[config.mk]
export PLATFORM = ihp-sg13g2
export DESIGN_NAME = hdmi_audio_pacer
export DESIGN_NICKNAME = d
export VERILOG_FILES = /design/src/rtl/hdmi_audio_pkg.sv /design/src/rtl/audio_fifo_sync.sv /design/src/rtl/hdmi_audio_pacer.sv
export SDC_FILE = /design/constraint.sdc
export NUM_CORES = 1
export LEC_CHECK = 0
export ABC_AREA = 1
export BUFFER_PORTS_ARGS = -buffer_cell sg13g2_buf_2
export CAP_MARGIN = 20
export CORE_MARGIN = 20
export CORE_UTILIZATION = 56
export CTS_BUF_LIST = sg13g2_buf_2 sg13g2_buf_4 sg13g2_buf_8
export DETAILED_ROUTE_END_ITERATION = 12
export HOLD_SLACK_MARGIN = 0.03
export PLACE_DENSITY = 0.79
export SYNTH_ARGS = -nofsm -noshare
export SYNTH_HDL_FRONTEND = slang
export SYNTH_SLANG_ARGS = --single-unit
[constraint.sdc]
create_clock -name clk_pixel -period 2.2 [get_ports clk_pixel]
set_input_delay 0.33 -clock clk_pixel [delete_from_list [all_inputs] [get_ports clk_pixel]]
set_output_delay 0.33 -clock clk_pixel [all_outputs]
set_load 0.01 [all_outputs]
[src/rtl/hdmi_audio_pkg.sv]
// Shared types and helpers for the HDMI audio pacer: pacer state, accumulator
// width and the stereo word packing used on the FIFO input.
package hdmi_audio_pkg;

  typedef enum logic {
    PRIME = 1'b0,
    RUN   = 1'b1
  } pacer_state_t;

  localparam int ACC_W = 32;

  function automatic logic [31:0] pack_lr(input logic [15:0] l, input logic [15:0] r);
    return {l, r};
  endfunction

endpackage

[src/rtl/audio_fifo_sync.sv]
// DEPTH x 32 synchronous FIFO with a separate occupancy counter; the head is
// read from registered pointers only, so a push never falls through to a pop.
module audio_fifo_sync #(
  parameter int DEPTH = 16,
  parameter int AW    = $clog2(DEPTH)
) (
  input  logic          clk,
  input  logic          nrst,
  input  logic          push,
  input  logic          pop,
  input  logic [31:0]   din,
  output logic [31:0]   dout,
  output logic [AW:0]   fill
);

  localparam logic [AW:0] FULL = (AW+1)'(DEPTH);

  logic [31:0]   mem [DEPTH];
  logic [AW-1:0] wr_ptr;
  logic [AW-1:0] rd_ptr;
  logic          do_push;
  logic          do_pop;

  assign do_push = push && (fill != FULL);
  assign do_pop  = pop && (fill != '0);
  assign dout    = mem[rd_ptr];

  always_ff @(posedge clk) begin
    if (!nrst) begin
      wr_ptr <= '0;
      rd_ptr <= '0;
      fill   <= '0;
    end else begin
      if (do_push) wr_ptr <= wr_ptr + AW'(1);
      if (do_pop)  rd_ptr <= rd_ptr + AW'(1);
      case ({do_push, do_pop})
        2'b10:   fill <= fill + (AW+1)'(1);
        2'b01:   fill <= fill - (AW+1)'(1);
        default: fill <= fill;
      endcase
    end
  end

  // Storage is intentionally left out of reset; stale entries are unreachable.
  always_ff @(posedge clk) begin
    if (do_push) mem[wr_ptr] <= din;
  end

endmodule

[src/rtl/hdmi_audio_pacer.sv]
// Rate-adapting audio buffer: a FIFO absorbs bursty upstream samples and a
// fractional phase accumulator releases exactly FS_HZ words per second.
module hdmi_audio_pacer
  import hdmi_audio_pkg::*;
#(
  parameter int DEPTH  = 16,
  parameter int CLK_HZ = 25200000,
  parameter int FS_HZ  = 48000,
  parameter int AW     = $clog2(DEPTH)
) (
  input  logic          clk_pixel,
  input  logic          sys_nrst,
  input  logic          in_valid,
  output logic          in_ready,
  input  logic [15:0]   in_l,
  input  logic [15:0]   in_r,
  output logic [31:0]   out_word,
  output logic          out_tick,
  output logic [AW:0]   fill,
  output logic [15:0]   underrun_cnt
);

  localparam logic [AW:0]      FULL   = (AW+1)'(DEPTH);
  localparam logic [AW:0]      HALF   = (AW+1)'(DEPTH / 2);
  localparam logic [ACC_W-1:0] CLK_C  = ACC_W'(CLK_HZ);
  localparam logic [ACC_W-1:0] FS_C   = ACC_W'(FS_HZ);

  pacer_state_t     state;
  logic [ACC_W-1:0] acc;
  logic [ACC_W:0]   acc_sum;
  logic [ACC_W-1:0] acc_wrap;
  logic             tick;
  logic             push;
  logic             pop;
  logic [31:0]      head;

  // One extra bit on the sum keeps the compare exact; the wrapped value always fits.
  assign acc_sum  = {1'b0, acc} + {1'b0, FS_C};
  assign tick     = acc_sum >= {1'b0, CLK_C};
  assign acc_wrap = acc_sum[ACC_W-1:0] - CLK_C;

  assign in_ready = (fill != FULL);
  assign push     = in_valid && in_ready;
  assign pop      = tick && (state == RUN) && (fill != '0);

  audio_fifo_sync #(
    .DEPTH (DEPTH),
    .AW    (AW)
  ) u_fifo (
    .clk  (clk_pixel),
    .nrst (sys_nrst),
    .push (push),
    .pop  (pop),
    .din  (pack_lr(in_l, in_r)),
    .dout (head),
    .fill (fill)
  );

  always_ff @(posedge clk_pixel) begin
    if (!sys_nrst) begin
      state        <= PRIME;
      acc          <= '0;
      out_word     <= '0;
      out_tick     <= 1'b0;
      underrun_cnt <= '0;
    end else begin
      acc      <= tick ? acc_wrap : acc_sum[ACC_W-1:0];
      out_tick <= tick;
      case (state)
        PRIME: begin
          if (fill >= HALF) state <= RUN;
        end
        RUN: begin
          if (tick) begin
            if (fill != '0) begin
              out_word <= head;
            end else begin
              if (underrun_cnt != 16'hFFFF) underrun_cnt <= underrun_cnt + 16'd1;
              state <= PRIME;
            end
          end
        end
        default: state <= PRIME;
      endcase
    end
  end

endmodule

[ihp-sg13g2_excerpts/config.mk]
# Some lines of ihp-sg13g2/config.mk
# A value set with ?= is a default, which the design's own settings replace.
export DONT_USE_CELLS += \
sg13g2_lgcp_1 \
sg13g2_sighold \
sg13g2_slgcp_1 \
sg13g2_dfrbp_2
export IO_PLACER_V ?= Metal2
export IO_PLACER_H ?= Metal3
export MIN_ROUTING_LAYER    ?= Metal2
export MAX_ROUTING_LAYER    ?= Metal5
[ihp-sg13g2_excerpts/tech.lef]
# Some lines of ihp-sg13g2/lef/sg13g2_tech.lef
LAYER Metal2
  TYPE ROUTING ;
  DIRECTION VERTICAL ;
  PITCH 0.48 ;
  WIDTH 0.20 ;
END Metal2
LAYER Metal3
  TYPE ROUTING ;
  DIRECTION HORIZONTAL ;
  PITCH 0.42 ;
  WIDTH 0.20 ;
END Metal3
LAYER Metal4
  TYPE ROUTING ;
  DIRECTION VERTICAL ;
  PITCH 0.48 ;
  WIDTH 0.20 ;
END Metal4
LAYER Metal5
  TYPE ROUTING ;
  DIRECTION HORIZONTAL ;
  PITCH 0.42 ;
  WIDTH 0.20 ;
END Metal5
# Some lines of ihp-sg13g2/lef/sg13g2_stdcell.lef
SITE CoreSite
  CLASS CORE ;
  SIZE 0.48 BY 3.78 ;
END CoreSite
[ihp-sg13g2_excerpts/setRC.tcl]
# Some lines of ihp-sg13g2/setRC.tcl
# Resistance in kohm and capacitance in pF, per um of wire. Final timing uses extracted values instead.
set_layer_rc -layer Metal2 -resistance 2.53519E-03 -capacitance 1.69121E-04
set_layer_rc -layer Metal3 -resistance 1.54329E-03 -capacitance 1.82832E-04
set_layer_rc -layer Metal4 -resistance 6.31424E-04 -capacitance 1.66454E-04
set_layer_rc -layer Metal5 -resistance 6.84051E-04 -capacitance 8.57431E-05
set_wire_rc -signal -resistance 2.07259E-03 -capacitance 1.73072E-04
set_wire_rc -clock -resistance 2.48603E-03 -capacitance 1.44812E-04
[ihp-sg13g2_excerpts/cells.lib]
/* An excerpt, not the whole library; the values are those that the flow read. Cells: for some kinds
   of gate, the type with the most total area after synthesis (run 1). It also covers part of the
   worst setup path after layout (run 1). Delay tables are given for some arcs of that path. The
   other tables are samples, cut to their first index points. Other cells, attributes and tables are
   omitted. */
/* ihp-sg13g2/lib/sg13g2_stdcell_typ_1p20V_25C.lib */
library (sg13g2_stdcell_typ_1p20V_25C) {
  delay_model : table_lookup;
  capacitive_load_unit (1,pf);
  leakage_power_unit : "1pW";
  time_unit : "1ns";
  voltage_unit : "1V";
  input_threshold_pct_fall : 50;
  input_threshold_pct_rise : 50;
  nom_temperature : 25;
  nom_voltage : 1.2;
  output_threshold_pct_fall : 50;
  output_threshold_pct_rise : 50;
  slew_lower_threshold_pct_fall : 20;
  slew_lower_threshold_pct_rise : 20;
  slew_upper_threshold_pct_fall : 80;
  slew_upper_threshold_pct_rise : 80;
  operating_conditions (sg13g2_stdcell_typ_1p20V_25C) {
    process : 1;
    temperature : 25;
    voltage : 1.2;
  }
  power_lut_template (POWER_7x7ds1) {
    variable_1 : input_transition_time;
    variable_2 : total_output_net_capacitance;
  }
  lu_table_template (TIMING_DELAY_7x7ds1) {
    variable_1 : input_net_transition;
    variable_2 : total_output_net_capacitance;
  }
  power_lut_template (passive_POWER_7x1ds1) {
    variable_1 : input_transition_time;
  }
  cell (sg13g2_a21oi_1) {
    area : 9.072;
    cell_leakage_power : 114.477;
    pin (Y) {
      direction : "output";
      function : "!((A1*A2)+B1)";
    }
    pin (A1) {
      direction : "input";
      capacitance : 0.00301392;
    }
    pin (A2) {
      direction : "input";
      capacitance : 0.00304949;
    }
    pin (B1) {
      direction : "input";
      capacitance : 0.00287829;
    }
  }
  cell (sg13g2_buf_1) {
    area : 7.2576;
    cell_leakage_power : 110.317;
    pin (X) {
      direction : "output";
      function : "A";
    }
    pin (A) {
      direction : "input";
      capacitance : 0.00226339;
    }
  }
  cell (sg13g2_dfrbpq_1) {
    area : 48.9888;
    cell_leakage_power : 510.516;
    pin (Q) {
      direction : "output";
      function : "IQ";
      timing () {
        related_pin : "CLK";
        timing_sense : non_unate;
        timing_type : rising_edge;
        cell_rise (TIMING_DELAY_7x7ds1) {
          index_1 ("0.0186, 0.0966, 0.174, 0.3294, 0.6408, 1.263, 2.5074");
          index_2 ("0.001, 0.0234, 0.039, 0.0648, 0.108, 0.18, 0.3");
          values ( \
            "0.156312, 0.221556, 0.264872, 0.336742, 0.456284, 0.655461, 0.98727", \
            "0.193883, 0.259702, 0.303134, 0.374646, 0.494267, 0.693571, 1.02603", \
            "0.219552, 0.28525, 0.328671, 0.400172, 0.519756, 0.718981, 1.05283", \
            "0.258003, 0.323679, 0.367198, 0.438686, 0.558207, 0.75734, 1.0894", \
            "0.313349, 0.378983, 0.422406, 0.494019, 0.613563, 0.812697, 1.14462", \
            "0.389671, 0.455303, 0.498808, 0.570266, 0.689911, 0.889149, 1.22102", \
            "0.492522, 0.55849, 0.601935, 0.673454, 0.793027, 0.992345, 1.32417" \
          );
        }
      }
    }
    pin (CLK) {
      direction : "input";
      capacitance : 0.00276968;
      internal_power () {
        rise_power (passive_POWER_7x1ds1) {
          index_1 ("0.0186, 0.0966");
          values ( \
            "0.0110468, 0.0106605" \
          );
        }
      }
    }
    pin (D) {
      direction : "input";
      capacitance : 0.00141962;
    }
    pin (RESET_B) {
      direction : "input";
      capacitance : 0.00508666;
    }
    ff (IQ,IQN) {
      clear : "RESET_B'";
      clocked_on : "CLK";
      next_state : "D";
    }
  }
  cell (sg13g2_nand2_1) {
    area : 7.2576;
    cell_leakage_power : 81.2456;
    pin (Y) {
      direction : "output";
      function : "!(A*B)";
    }
    pin (A) {
      direction : "input";
      capacitance : 0.00288593;
    }
    pin (B) {
      direction : "input";
      capacitance : 0.00297812;
    }
  }
  cell (sg13g2_nand4_1) {
    area : 10.8864;
    pin (Y) {
      direction : "output";
      function : "!(A*B*C*D)";
      timing () {
        related_pin : "A";
        timing_sense : negative_unate;
        timing_type : combinational;
        cell_fall (TIMING_DELAY_7x7ds1) {
          index_1 ("0.0186, 0.0966, 0.174, 0.3294, 0.6408, 1.263, 2.5074");
          index_2 ("0.001, 0.0234, 0.039, 0.0648, 0.108, 0.18, 0.3");
          values ( \
            "0.0571422, 0.23621, 0.358715, 0.560983, 0.899797, 1.46363, 2.40448", \
            "0.0832838, 0.269501, 0.392465, 0.595222, 0.934148, 1.49842, 2.43911", \
            "0.101703, 0.302745, 0.426483, 0.629321, 0.968394, 1.53301, 2.47339", \
            "0.128065, 0.362824, 0.492718, 0.69756, 1.03638, 1.60097, 2.54196", \
            "0.166688, 0.458366, 0.607765, 0.829731, 1.17673, 1.74079, 2.68016", \
            "0.222943, 0.598115, 0.783269, 1.04512, 1.43144, 2.02012, 2.9652", \
            "0.306275, 0.798252, 1.03454, 1.36326, 1.83016, 2.50546, 3.51282" \
          );
        }
      }
    }
    pin (A) {
      direction : "input";
      capacitance : 0.00287103;
    }
    pin (B) {
      direction : "input";
      capacitance : 0.00301034;
    }
    pin (C) {
      direction : "input";
      capacitance : 0.00302907;
    }
    pin (D) {
      direction : "input";
      capacitance : 0.00299934;
    }
  }
  cell (sg13g2_nor3_2) {
    area : 16.3296;
    pin (Y) {
      direction : "output";
      function : "!(A+B+C)";
      timing () {
        related_pin : "C";
        timing_sense : negative_unate;
        timing_type : combinational;
        cell_fall (TIMING_DELAY_7x7ds1) {
          index_1 ("0.0186, 0.0966, 0.174, 0.3294, 0.6408, 1.263, 2.5074");
          index_2 ("0.001, 0.0468, 0.078, 0.1296, 0.216, 0.36, 0.6");
          values ( \
            "0.0219158, 0.0750388, 0.109612, 0.166759, 0.262387, 0.421814, 0.687382", \
            "0.0433905, 0.121461, 0.158881, 0.217158, 0.312757, 0.472176, 0.737876", \
            "0.0543906, 0.156197, 0.200116, 0.263631, 0.361862, 0.52141, 0.786924", \
            "0.0677191, 0.208145, 0.264289, 0.341338, 0.451942, 0.617763, 0.884254", \
            "0.0840272, 0.283749, 0.360884, 0.462441, 0.600295, 0.792951, 1.07718", \
            "0.100625, 0.386853, 0.497984, 0.638178, 0.825801, 1.07197, 1.41163", \
            "0.110892, 0.514108, 0.677646, 0.884244, 1.14497, 1.48558, 1.93061" \
          );
        }
      }
    }
    pin (A) {
      direction : "input";
      capacitance : 0.00575969;
    }
    pin (B) {
      direction : "input";
      capacitance : 0.0057518;
    }
    pin (C) {
      direction : "input";
      capacitance : 0.00557185;
    }
  }
  cell (sg13g2_o21ai_1) {
    area : 9.072;
    cell_leakage_power : 126.64;
    pin (Y) {
      direction : "output";
      function : "!((A1+A2)*B1)";
      internal_power () {
        related_pin : "B1";
        rise_power (POWER_7x7ds1) {
          index_1 ("0.0186, 0.0966, 0.174");
          index_2 ("0.001, 0.0234");
          values ( \
            "0.00172614, 0.00224959", \
            "0.00156982, 0.00200902", \
            "0.00172095, 0.00186158" \
          );
        }
      }
    }
    pin (A1) {
      direction : "input";
      capacitance : 0.00337155;
    }
    pin (A2) {
      direction : "input";
      capacitance : 0.0033406;
    }
    pin (B1) {
      direction : "input";
      capacitance : 0.00320963;
    }
  }
}
=== The excerpt's cells in the synthesized netlist (run 1) ===
{| class="wikitable"
|+ Cells by type
! cell !! count !! area (µm²)
|-
| dfrbpq_1 || 600 || 29,393.3
|-
| o21ai_1 || 533 || 4,835.4
|-
| nand2_1 || 570 || 4,136.8
|-
| a21oi_1 || 227 || 2,059.3
|-
| buf_1 || 254 || 1,843.4
|-
| nor3_2 || 6 || 98.0
|-
| nand4_1 || 6 || 65.3
|-
| other types (27) || 913 || 8,224.3
|-
| total || 3,109 || 50,655.9
|}

=== Worst setup path after layout (run 1), arc by arc ===
Loads are pin plus wire capacitance. Wire resistance can move a delay away from a plain table lookup.

* Kind: flip-flop to flip-flop
* Clock arrival at the launching flip-flop: 0.3801 ns

{| class="wikitable"
|+ Arcs
! cell !! pins !! edge in and out !! input wire delay (ns) !! slew at the input (ns) !! fanout !! load (pF) !! cell delay (ns) !! output arrival (ns)
|-
| dfrbpq_1 || CLK -> Q || rise -> rise || 0.0000 || 0.0316 || 4 || 0.0195 || 0.2163 || 0.5964
|-
| nand2_1 || A -> Y || rise -> fall || 0.0003 || 0.0866 || 2 || 0.0098 || 0.0931 || 0.6899
|-
| nor2b_1 || A -> Y || fall -> rise || 0.0000 || 0.0750 || 2 || 0.0108 || 0.1139 || 0.8039
|-
| nand4_1 || A -> Y || rise -> fall || 0.0001 || 0.1109 || 2 || 0.0095 || 0.1583 || 0.9622
|-
| inv_1 || A -> Y || fall -> rise || 0.0000 || 0.1489 || 1 || 0.0034 || 0.0573 || 1.0195
|-
| nand3_1 || A -> Y || rise -> fall || 0.0000 || 0.0450 || 2 || 0.0133 || 0.1292 || 1.1488
|-
| nor2b_2 || A -> Y || fall -> rise || 0.0002 || 0.1325 || 2 || 0.0126 || 0.0971 || 1.2460
|-
| inv_1 || A -> Y || rise -> fall || 0.0002 || 0.0838 || 2 || 0.0125 || 0.0744 || 1.3206
|-
| nor2_1 || B -> Y || fall -> rise || 0.0001 || 0.0563 || 2 || 0.0135 || 0.1237 || 1.4444
|-
| inv_1 || A -> Y || rise -> fall || 0.0002 || 0.1293 || 2 || 0.0128 || 0.0903 || 1.5349
|-
| nor2_1 || B -> Y || fall -> rise || 0.0000 || 0.0666 || 2 || 0.0113 || 0.1138 || 1.6488
|-
| inv_1 || A -> Y || rise -> fall || 0.0002 || 0.1133 || 2 || 0.0110 || 0.0790 || 1.7279
|-
| nor2_1 || B -> Y || fall -> rise || 0.0000 || 0.0569 || 2 || 0.0135 || 0.1241 || 1.8520
|-
| inv_1 || A -> Y || rise -> fall || 0.0002 || 0.1296 || 2 || 0.0095 || 0.0777 || 1.9299
|-
| nor2_1 || B -> Y || fall -> rise || 0.0000 || 0.0549 || 2 || 0.0148 || 0.1314 || 2.0614
|-
| inv_1 || A -> Y || rise -> fall || 0.0002 || 0.1396 || 2 || 0.0125 || 0.0923 || 2.1539
|-
| nor2_1 || B -> Y || fall -> rise || 0.0002 || 0.0679 || 2 || 0.0101 || 0.1070 || 2.2611
|-
| nand3_1 || A -> Y || rise -> fall || 0.0001 || 0.1044 || 2 || 0.0144 || 0.1602 || 2.4213
|-
| nand2_2 || B -> Y || fall -> rise || 0.0002 || 0.1456 || 5 || 0.0329 || 0.1250 || 2.5465
|-
| buf_2 || A -> X || rise -> rise || 0.0004 || 0.1003 || 1 || 0.0100 || 0.1086 || 2.6555
|-
| buf_8 || A -> X || rise -> rise || 0.0001 || 0.0345 || 3 || 0.0345 || 0.0766 || 2.7322
|-
| inv_8 || A -> Y || rise -> fall || 0.0004 || 0.0302 || 6 || 0.0363 || 0.0295 || 2.7620
|-
| a21oi_1 || A1 -> Y || fall -> rise || 0.0009 || 0.0214 || 1 || 0.0128 || 0.1174 || 2.8802
|-
| nor3_2 || C -> Y || rise -> fall || 0.0002 || 0.1318 || 1 || 0.0018 || 0.0500 || 2.9304
|}

* Arrival time: 2.9304 ns
* Required time: 2.4659 ns
* Setup slack: -0.4645 ns

==> results by group, run 1 <==
Route
  – TritonRoute pass-1 iters: 5
  – DR WL/cell: 25.8 um
  – DRC violations left: 0
  – Via count: 24.6k
  – DRT antenna net count: 0
  – Via-to-Cell Ratio: 5.87
  – DR iter-0 viols: 1489
  – Final wirelength: 108000 um

STA
  – Least-Margin Pin Slew: 403 ps
  – RSZ-0062 raised after global routing: true
  – Worst hold slack: 122 ps
  – Min Tclk post-route: ~2700 ps
  – Max transition margin: 0.839
  – Fmax achieved: between 0.3 and 0.4 GHz
  – Part of the cycle the worst path needs: 1.21
  – Setup violations, final: 84
  – Setup ws final: -465 ps
  – Setup TNS: -24560 ps
  – Max-slew violations: 0
  – Setup Skew: 14.0 ps
  – Max-fanout violation count: 1
  – Final hold violations: 0

Clock network
  – Clock slew at reported path FFs: 30 ps
  – CTS Sinks: 600
  – Clock insertion delay at the later pin of the skew report: 390 ps
  – Root buffer cell: buf_8
  – CTS HTree Levels: 4
  – CTS tree: done
  – CTS Buf Count: 92
  – Max Buffers Root-to-Sink: 3

Synth
  – Mapped cell area: between 0.05 and 0.06 mm2
  – Distinct cells, synth: 34
  – Most common flop cell mapped by yosys: dfrbpq_1
  – Sequential cell area fraction in the yosys report: 0.580
  – Seq cells post-synth: 600
  – Mean post-synth cell area: approximately 16 um2
  – Post-Synthesis Cells: 3109
  – Yosys warns: 1

Global routing
  – Largest net degree at the start of global routing: 17
  – Initial antenna violation count: 0
  – Total GRT Usage: 0.118
  – Global-route wire length before repair: 164000 um
  – Number of global-route vias before repair: 23.9k
  – GRT overflow: 0

Setup path
  – Cells on worst reg2reg path: 23
  – Crit path capture type: flop
  – CP startpoint kind: flop
  – Crit path required time: 2470 ps
  – CP Class: flop to flop
  – Worst reg2reg setup slack: -460 ps
  – Arrival @ worst endpoint: slightly below 3000 ps
  – Worst Path Max Fanout: 6
  – R2R Path Start: underrun_cnt[0]$_SDFFE_PN0P_
  – Worst reg2reg endpoint: underrun_cnt[12]$_SDFFE_PN0P_

Die
  – Die ar.: 0.116 mm2
  – Die X: 341 um
  – Core Footprint: 0.0886 mm2
  – IO Pins: 90
  – Number of cell rows: 78
  – Die Y: 341 um
  – TAP cells: 0
  – Initial core utilization: 0.572

Layout
  – ANT cells: 0
  – Most frequent cells in the layout: tiehi, dfrbpq_1, nand2_1
  – Commonest non-fill, non-tap cell in the layout: tiehi
  – Layout Nets: 4214
  – FILL cells: 4220
  – Area Overhead vs Synth: 21.4%
  – Final design utilization: 0.694
  – Share of cells above drive strength 1: 0.102

Job
  – Total of max-cap violations: 0

Power and ir drop
  – Final Power: roughly 25 mW
  – Worst IR Drop VDD: 0.00925 V
  – Pleak: 2030 nW
  – PwrDens: 411 mW/mm2

Place
  – IO Port Bufs: 89
  – Post-DP HPWL: between 70000 and 80000 um
  – Gpl congestion: approximately 0.48

Status
  – Failing checks: max-fanout violations, negative setup slack
  – Run status: complete, but fails checks

Min path
  – Hold Path Sink: u_fifo.mem[3][24]$_DFFE_PP_
  – Tightest Hold Check Type: input port to flop
  – Hold wc startpoint: in_l[8]
  – Hold depth: 3
[where the power goes]
group          switching [mW]  internal [mW]
combinational            1.53           1.33
clock                    2.73           3.24
sequential              0.353           16.1
[per-layer routing]
layer	vias up	GRT usage	wire length, um
Metal1	12466	-	-
Metal2	11255	0.297	56100
Metal3	826	0.183	46300
Metal4	15	0.00309	5550
Metal5	-	0	116
[timing repair]
item | CTS | global route
setup buffers | 50 | 19
pin swaps | 19 | 36
hold buffers | 0 | 0
gates resized for setup | 55 | 105
endpoints found under the setup margin | 61 | 90
[Yosys cell counts (12+ instances only)]
cell / n / area (um2)
a221oi_1: 28 / 406
o21ai_1: 533 / 4840
xnor2_1: 13 / 189
nand2b_1: 214 / 1940
inv_1: 89 / 484
nand2_1: 570 / 4140
nand3_1: 210 / 1910
a21oi_1: 227 / 2060
buf_1: 254 / 1840
dfrbpq_1: 600 / 29400
a22oi_1: 58 / 629
nor2_1: 154 / 1120
and2_1: 37 / 336
nor3_1: 39 / 354
nand2_2: 12 / 131
[final cells by class]
cell class                 instances  area [um2]  share of cell area
sequential                       600       29400               0.478
clock buffer                      97        2290              0.0372
timing repair buffer             648        5820              0.0946
tie                              600        4350              0.0708
inverter                          93         564             0.00918
multi-input combinational       2144       19100               0.310
[how the worst max path moves through the flow]
stage / slack [ps] / startpoint / to
after floorplan: -110 / acc[7]$_SDFFE_PN0P_ / u_fifo.fill[4]$_SDFFE_PN0P_
after global placement: -110 / acc[7]$_SDFFE_PN0P_ / underrun_cnt[12]$_SDFFE_PN0P_
after detailed placement: -200 / acc[7]$_SDFFE_PN0P_ / underrun_cnt[10]$_SDFFE_PN0P_
after CTS: -170 / acc[8]$_SDFF_PN0_ / underrun_cnt[7]$_SDFFE_PN0P_
after global routing: -700 / underrun_cnt[0]$_SDFFE_PN0P_ / underrun_cnt[8]$_SDFFE_PN0P_
final: -460 / underrun_cnt[0]$_SDFFE_PN0P_ / underrun_cnt[12]$_SDFFE_PN0P_
[stage by stage]
| step | worst slack (ps) | instances | area [um2] |
|---|---|---|---|
| after CTS | -166 | 4167 | 60800 |
| final | -465 | 4182 | 61500 |
| after floorplan | -113 | 3708 | 55200 |
| after detailed placement | -201 | 4021 | 57700 |
| after global routing | -702 | 4182 | 61500 |
| after global placement | -107 | 4021 | 57700 |
[critical path, stage by stage, from the launching register on]
cell,delay (ps)
dfrbpq_1,220
nand2_1,90
nor2b_1,110
nand4_1,160
inv_1,60
nand3_1,130
nor2b_2,100
inv_1,70
nor2_1,120
inv_1,90
nor2_1,110
inv_1,80
nor2_1,120
inv_1,80
nor2_1,130
inv_1,90
nor2_1,110
nand3_1,160
nand2_2,130
buf_2,110
buf_8,80
inv_8,30
a21oi_1,120
nor3_2,50
[cells by family after synthesis]
family / after synthesis / synth area share
AND/OR/NAND/NOR: 1273 / 0.204
buffers and inverters: 364 / 0.0517
multiplexers: 3 / 0.00107
flip-flops: 600 / 0.580
other: 1 / 0.000143
AO/OA/AOI/OAI: 852 / 0.158
XOR/XNOR: 16 / 0.00458
[sequential cells by signal, summed over array words and instances, names as in the netlist]
signal         cells
state              1
acc               25
u_fifo.wr_ptr      4
underrun_cnt      16
out_word          32
out_tick           1
u_fifo.rd_ptr      4
u_fifo.fill        5
u_fifo.mem       512
Note: power is estimated with default switching activity, not from simulation.
==> inputs of run 2 (changes only) <==
PLACE_DENSITY = 0.82   (was 0.79)
==> run 2 against run 1 <==
  * Clock power hardly changed
  * Critical path type unchanged
  * Die area stayed put
  * The run still ends with max-fanout violations, negative setup slack unresolved
  * Via count is 0.88% lower
  * Clock-buffer cell count stayed put
  * Sequential share of layout area is 0.30 points higher
  * Total power is 1.2% lower
==> results by group, run 2 (synthesis results as in run 1) <==
Status
  – Run status: complete, but fails checks
  – Failing checks: max-fanout violations, negative setup slack

Global routing
  – Number of global-route vias before repair: 23.9k
  – GRT overflow: 0
  – Global-route wire length before repair: approximately 160000 um
  – Initial antenna violation count: 0
  – Total GRT Usage: 0.117
  – Largest net degree at the start of global routing: 17

Route
  – DRC violations left: 0
  – Final wirelength: between 100000 and 150000 um
  – DRT antenna net count: 0
  – DR iter-0 viols: 1479
  – TritonRoute pass-1 iters: 5
  – DR WL/cell: 25.9 um
  – Via-to-Cell Ratio: 5.87
  – Via count: around 24k

Clock network
  – Clock slew at reported path FFs: 30 ps
  – Cts hold-fix bufs: 0
  – CTS tree: done
  – CTS Buf Count: 92
  – CTS HTree Levels: 4
  – CTS Sinks: 600
  – Max Buffers Root-to-Sink: 3
  – Clock insertion delay at the later pin of the skew report: 360 ps
  – Root buffer cell: buf_8

Setup path
  – Worst Path Max Fanout: 5
  – CP Class: flop to flop
  – Worst reg2reg endpoint: acc[13]$_SDFF_PN0_
  – Crit path capture type: flop
  – Arrival @ worst endpoint: 2650 ps
  – R2R Path Start: acc[8]$_SDFF_PN0_
  – Crit path required time: 2420 ps
  – CP max stage cell: dfrbpq_2
  – CP startpoint kind: flop
  – Slowest stage delay, CP: between 150 and 200 ps
  – Worst reg2reg setup slack: -230 ps
  – Cells on worst reg2reg path: 26
  – Crit path top cell by count: nand2_2

Place
  – Cell count after placement: 4003
  – Gpl congestion: 0.478
  – IO Port Bufs: 89
  – Post-DP HPWL: 78900 um
  – Area after DPL: 0.0575 mm2

Layout
  – Area Overhead vs Synth: 20.6%
  – Largest registers: u_fifo.mem (512), out_word (32), acc (25)
  – Largest register FFs: between 500 and 600
  – FILL cells: 4151
  – Post-route insts no fill: 4150
  – Share of cells above drive strength 1: 0.0988
  – Largest reg by FF count: u_fifo.mem
  – Commonest non-fill, non-tap cell in the layout: tiehi
  – ANT cells: 0
  – Layout Cell Area excl Fill: about 0.06 mm2
  – Layout Nets: 4182
  – Most frequent cells in the layout: tiehi, dfrbpq_1, nand2_1

STA
  – Final hold violations: 0
  – Max transition margin: 0.855
  – Setup TNS: -9450 ps
  – Setup Skew: 8.81 ps
  – Max-slew violations: 0
  – Least-Margin Pin Slew: about 360 ps
  – RSZ-0062 raised after global routing: true
  – Min Tclk post-route: 2430 ps
  – Worst hold slack: 167 ps
  – Setup ws final: -228 ps
  – Part of the cycle the worst path needs: 1.10
  – Setup violations, final: 71
  – Fmax achieved: 0.412 GHz
  – Max-fanout violation count: 1

Job
  – Total of max-cap violations: 0

Power and ir drop
  – Worst IR Drop VDD: 0.0180 V
  – Switching power: 4.48 mW
  – Fraction of power spent switching nets: 0.180
  – Sequential fraction of design power: 0.658
  – PwrDens: between 400 and 500 mW/mm2
  – Clock share of power: 0.238
  – Pleak: 2070 nW
  – Pint: ~20 mW
  – Final Power: 24.9 mW
  – Combinational fraction of design power: 0.104

Die
  – IO Pins: 90
  – TAP cells: 0
  – Die ar.: 0.116 mm2
  – Number of cell rows: 78
  – Die X: 341 um
  – Core Footprint: 0.0886 mm2
  – Initial core utilization: 0.572
  – Die Y: 341 um

Min path
  – Hold wc startpoint: in_l[8]
  – Hold Path Sink: u_fifo.mem[3][24]$_DFFE_PP_
  – Tightest Hold Check Type: input port to flop
  – Hold depth: 3
## run 2: cell types whose count changed in the layout (fill, tap and decap cells not counted), moves of 2 or more
cell,before,now
a21oi_2,29,33
buf_1,446,435
nor3_2,20,22
buf_4,12,5
buf_16,10,8
nor3_1,25,23
buf_8,119,117
buf_2,158,148
a21oi_1,199,195
## run 2: layout make-up
type / instances / area, um2 / share of cell area
Timing Repair Buffer: 616 / 5410 / 0.0885
Sequential cell: 600 / 29400 / 0.481
Inverter: 93 / 562 / 0.00921
Clock buffer: 97 / 2290 / 0.0374
Tie cell: 600 / 4350 / 0.0713
Multi-Input combinational cell: 2144 / 19100 / 0.312
## run 2: worst max-delay path by stage
stage | cells past startpoint | endpoint | slack, ps | start
final | 26 | acc[13]$_SDFF_PN0_ | -230 | acc[8]$_SDFF_PN0_
after global routing | 26 | acc[13]$_SDFF_PN0_ | -420 | acc[8]$_SDFF_PN0_
after global placement | 22 | out_word[15]$_SDFFE_PN0P_ | -130 | acc[7]$_SDFFE_PN0P_
after detailed placement | 22 | out_word[13]$_SDFFE_PN0P_ | -270 | acc[8]$_SDFF_PN0_
after CTS | 21 | u_fifo.fill[4]$_SDFFE_PN0P_ | -220 | acc[9]$_SDFF_PN0_
after floorplan | 24 | u_fifo.fill[4]$_SDFFE_PN0P_ | -110 | acc[7]$_SDFFE_PN0P_
## run 2: metrics by stage
| stage | util | setup WS, ps |
|---|---|---|
| after floorplan | - | -113 |
| after global placement | 0.649 | -130 |
| after detailed placement | 0.649 | -274 |
| after CTS | 0.683 | -216 |
| after global routing | 0.690 | -419 |
| final | 0.690 | -228 |
## run 2: power groups by stage
| stage | Combinational (mW) | Sequential, mW | Clock [mW] |
|---|---|---|---|
| floorplan | 1.48 | 16.4 | 0 |
| global placement | 1.95 | 16.5 | 0 |
| detailed placement | 2.03 | 16.5 | 0 |
| CTS | 2.17 | 16.4 | 5.94 |
| global route | 2.87 | 16.5 | 6.30 |
| finish | 2.59 | 16.4 | 5.94 |
## run 2: timing repair
item	in CTS	in global routing
setup endpoints to repair	75	84
endpoints found under the hold margin	0	0
cloned	0	0
resized for setup	77	70
pin swaps	25	28
setup buffers	28	28
## run 2: worst max-delay path: cells and delay by family (launching register included)
kind | cells | cell delay [ps]
AO/OA/AOI/OAI | 3 | 290
XOR/XNOR | 1 | 110
buffers and inverters | 3 | 280
flip-flops | 1 | 190
AND/OR/NAND/NOR | 19 | 1400
## run 2: routing by layer
metal / GRT usage / wire [um] / share of wire
Metal5: 0 / 75 / 0.00070
Metal4: 0.00487 / 5580 / 0.052
Metal3: 0.184 / 46000 / 0.43
Metal2: 0.289 / 55800 / 0.52
==> inputs of run 3 (changes only) <==
BUFFER_PORTS_ARGS = default   (was -buffer_cell sg13g2_buf_2)
CORE_MARGIN = default   (was 20)
CORE_UTILIZATION = 57   (was 56)
DONT_BUFFER_PORTS = 1   (was default)
HOLD_SLACK_MARGIN = 0.06   (was 0.03)
==> run 3 against run 2 <==
  * The flow still finishes with violations (max-fanout violations, negative setup slack)
  * Routed wire length up 6.7%
  * Hold slack worse by 110 ps
  * Fmax decreased by 13%
  * Sequential power barely moved
  * Total power increased by 2.1%
  * Sequential share of layout area decreased by 0.11 points
  * First-iteration DRC count is 29% higher
  * Largest cell class unchanged
==> results by group, run 3 (synthesis results as in run 1) <==
Global routing
  – Number of global-route vias before repair: about 24k
  – Total GRT Usage: 0.127
  – GRT overflow: 0
  – Largest net degree at the start of global routing: 42
  – Global-route wire length before repair: 169000 um
  – Initial antenna violation count: 0

STA
  – Least-Margin Pin Slew: 349 ps
  – Setup ws final: -592 ps
  – Setup violations, final: 84
  – Setup TNS: -38550 ps
  – Part of the cycle the worst path needs: 1.27
  – Max-slew violations: 0
  – Min Tclk post-route: between 2000 and 3000 ps
  – Fmax achieved: between 0.3 and 0.4 GHz
  – Setup Skew: 17.5 ps
  – Max-fanout violation count: 1
  – Max transition margin: 0.861
  – RSZ-0062 raised after global routing: true
  – Final hold violations: 0

Layout
  – Commonest non-fill, non-tap cell in the layout: tiehi
  – Layout Cell Area excl Fill: 0.0612 mm2
  – Largest reg by FF count: u_fifo.mem
  – Final design utilization: 0.698
  – Most frequent cells in the layout: tiehi, dfrbpq_1, nand2_1
  – Share of cells above drive strength 1: 0.0844
  – FILL cells: 4004
  – ANT cells: 0
  – Largest registers: u_fifo.mem (512), out_word (32), acc (25)
  – Area Overhead vs Synth: 20.9%
  – Layout Nets: roughly 4.2k
  – Largest register FFs: 512

Setup path
  – CP startpoint kind: flop
  – Cells on worst reg2reg path: 30
  – CP Class: flop to flop
  – CP max stage cell: dfrbpq_1
  – Worst Path Buf+Inv: 9
  – Crit-path leading delay family: simple AND/OR/NAND/NOR gates
  – Crit path capture type: flop
  – Slowest stage delay, CP: 190 ps
  – Arrival @ worst endpoint: 3030 ps
  – Crit path depth: 30
  – Crit path required time: 2440 ps
  – Worst Path Max Fanout: 7

Place
  – Post-DP HPWL: 77700 um
  – Area after DPL: 0.0570 mm2
  – IO Port Bufs: 0
  – Gpl congestion: 0.461

Die
  – IO Pins: 90
  – Number of cell rows: 78
  – Die ar.: 0.111 mm2
  – Die X: between 300 and 400 um
  – Core Footprint: a little under 0.09 mm2
  – TAP cells: 0
  – Die Y: approximately 330 um
  – Initial core utilization: 0.577

Route
  – DR WL/cell: 27.6 um
  – Final wirelength: 115000 um
  – DRC violations left: 0
  – Via-to-Cell Ratio: 6.10
  – TritonRoute pass-1 iters: 5
  – DRT antenna net count: 0
  – DR iter-0 viols: ~1.9k
  – Via count: 25.4k

Min path
  – Tightest Hold Check Type: input port to flop
  – Hold depth: 2

Clock network
  – Clock slew at reported path FFs: 40 ps
  – Clock insertion delay at the later pin of the skew report: 370 ps
  – CTS HTree Levels: 4
  – CTS Sinks: 600
  – CTS Buf Count: 92
  – Max Buffers Root-to-Sink: 3
  – CTS tree: done
  – Root buffer cell: buf_8

Job
  – Total of max-cap violations: 0

Power and ir drop
  – Final Power: roughly 25 mW
  – PwrDens: about 420 mW/mm2
  – Worst IR Drop VDD: 0.0172 V
  – Pleak: approximately 2000 nW

Status
  – Run status: complete, but fails checks
  – Failing checks: max-fanout violations, negative setup slack
## run 3: power by group
group	total (mW)	internal (mW)	switching, mW
Sequential	16.4	16.1	0.375
Clock	6.00	3.24	2.76
Combinational	3.02	1.32	1.70
Total	25.5	20.6	4.83
## run 3: area by class of cell
class                   count  area, um2  area share
repair buffers            624       5550      0.0906
flip-flops and latches    600      29400       0.480
inverters                  93        561     0.00916
clock buffers              97       2290      0.0374
tie cells                 600       4350      0.0711
multi-input cells        2144      19100       0.312
## run 3: path summary, 6_finish.rpt
path / from / to / slack (ps)
worst max register to register: acc[8]$_SDFF_PN0_ / out_word[1]$_SDFFE_PN0P_ / -590
worst min-delay path: sys_nrst / u_fifo.fill[2]$_SDFFE_PN0P_ / 60
worst max-delay path: acc[8]$_SDFF_PN0_ / out_word[1]$_SDFFE_PN0P_ / -590
worst min register to register: acc[31]$_SDFF_PN0_ / acc[31]$_SDFF_PN0_ / 280
## run 3: routing by layer
layer / part of all wire / vias to the layer above / GRT usage / wire length [um]
Metal5: 0.0013 / - / 0 / 145
Metal4: 0.086 / 18 / 0.00828 / 9860
Metal3: 0.42 / 1277 / 0.194 / 47800
Metal2: 0.50 / 11656 / 0.317 / 56800
Metal1: - / 12400 / - / -
## run 3: stage by stage
stage | hold slack [ps] | setup WS [ps] | cells
3_3_place_gp | 270 | -145 | 3924
5_1_grt | 59.3 | -787 | 4158
2_1_floorplan | 257 | -113 | 3708
3_5_place_dp | 271 | -263 | 3926
4_1_cts | 61.9 | -171 | 4153
6_report | 60.6 | -592 | 4158
## run 3: repair_timing
item                                    in CTS  in global routing
resized for setup                           67                 86
endpoints found under the setup margin      74                 88
setup buffers                              139                 44
gates cloned                                 0                  0
hold endpoints to repair                     1                  1
hold buffers                                 1                  1
pin swaps                                   23                 43
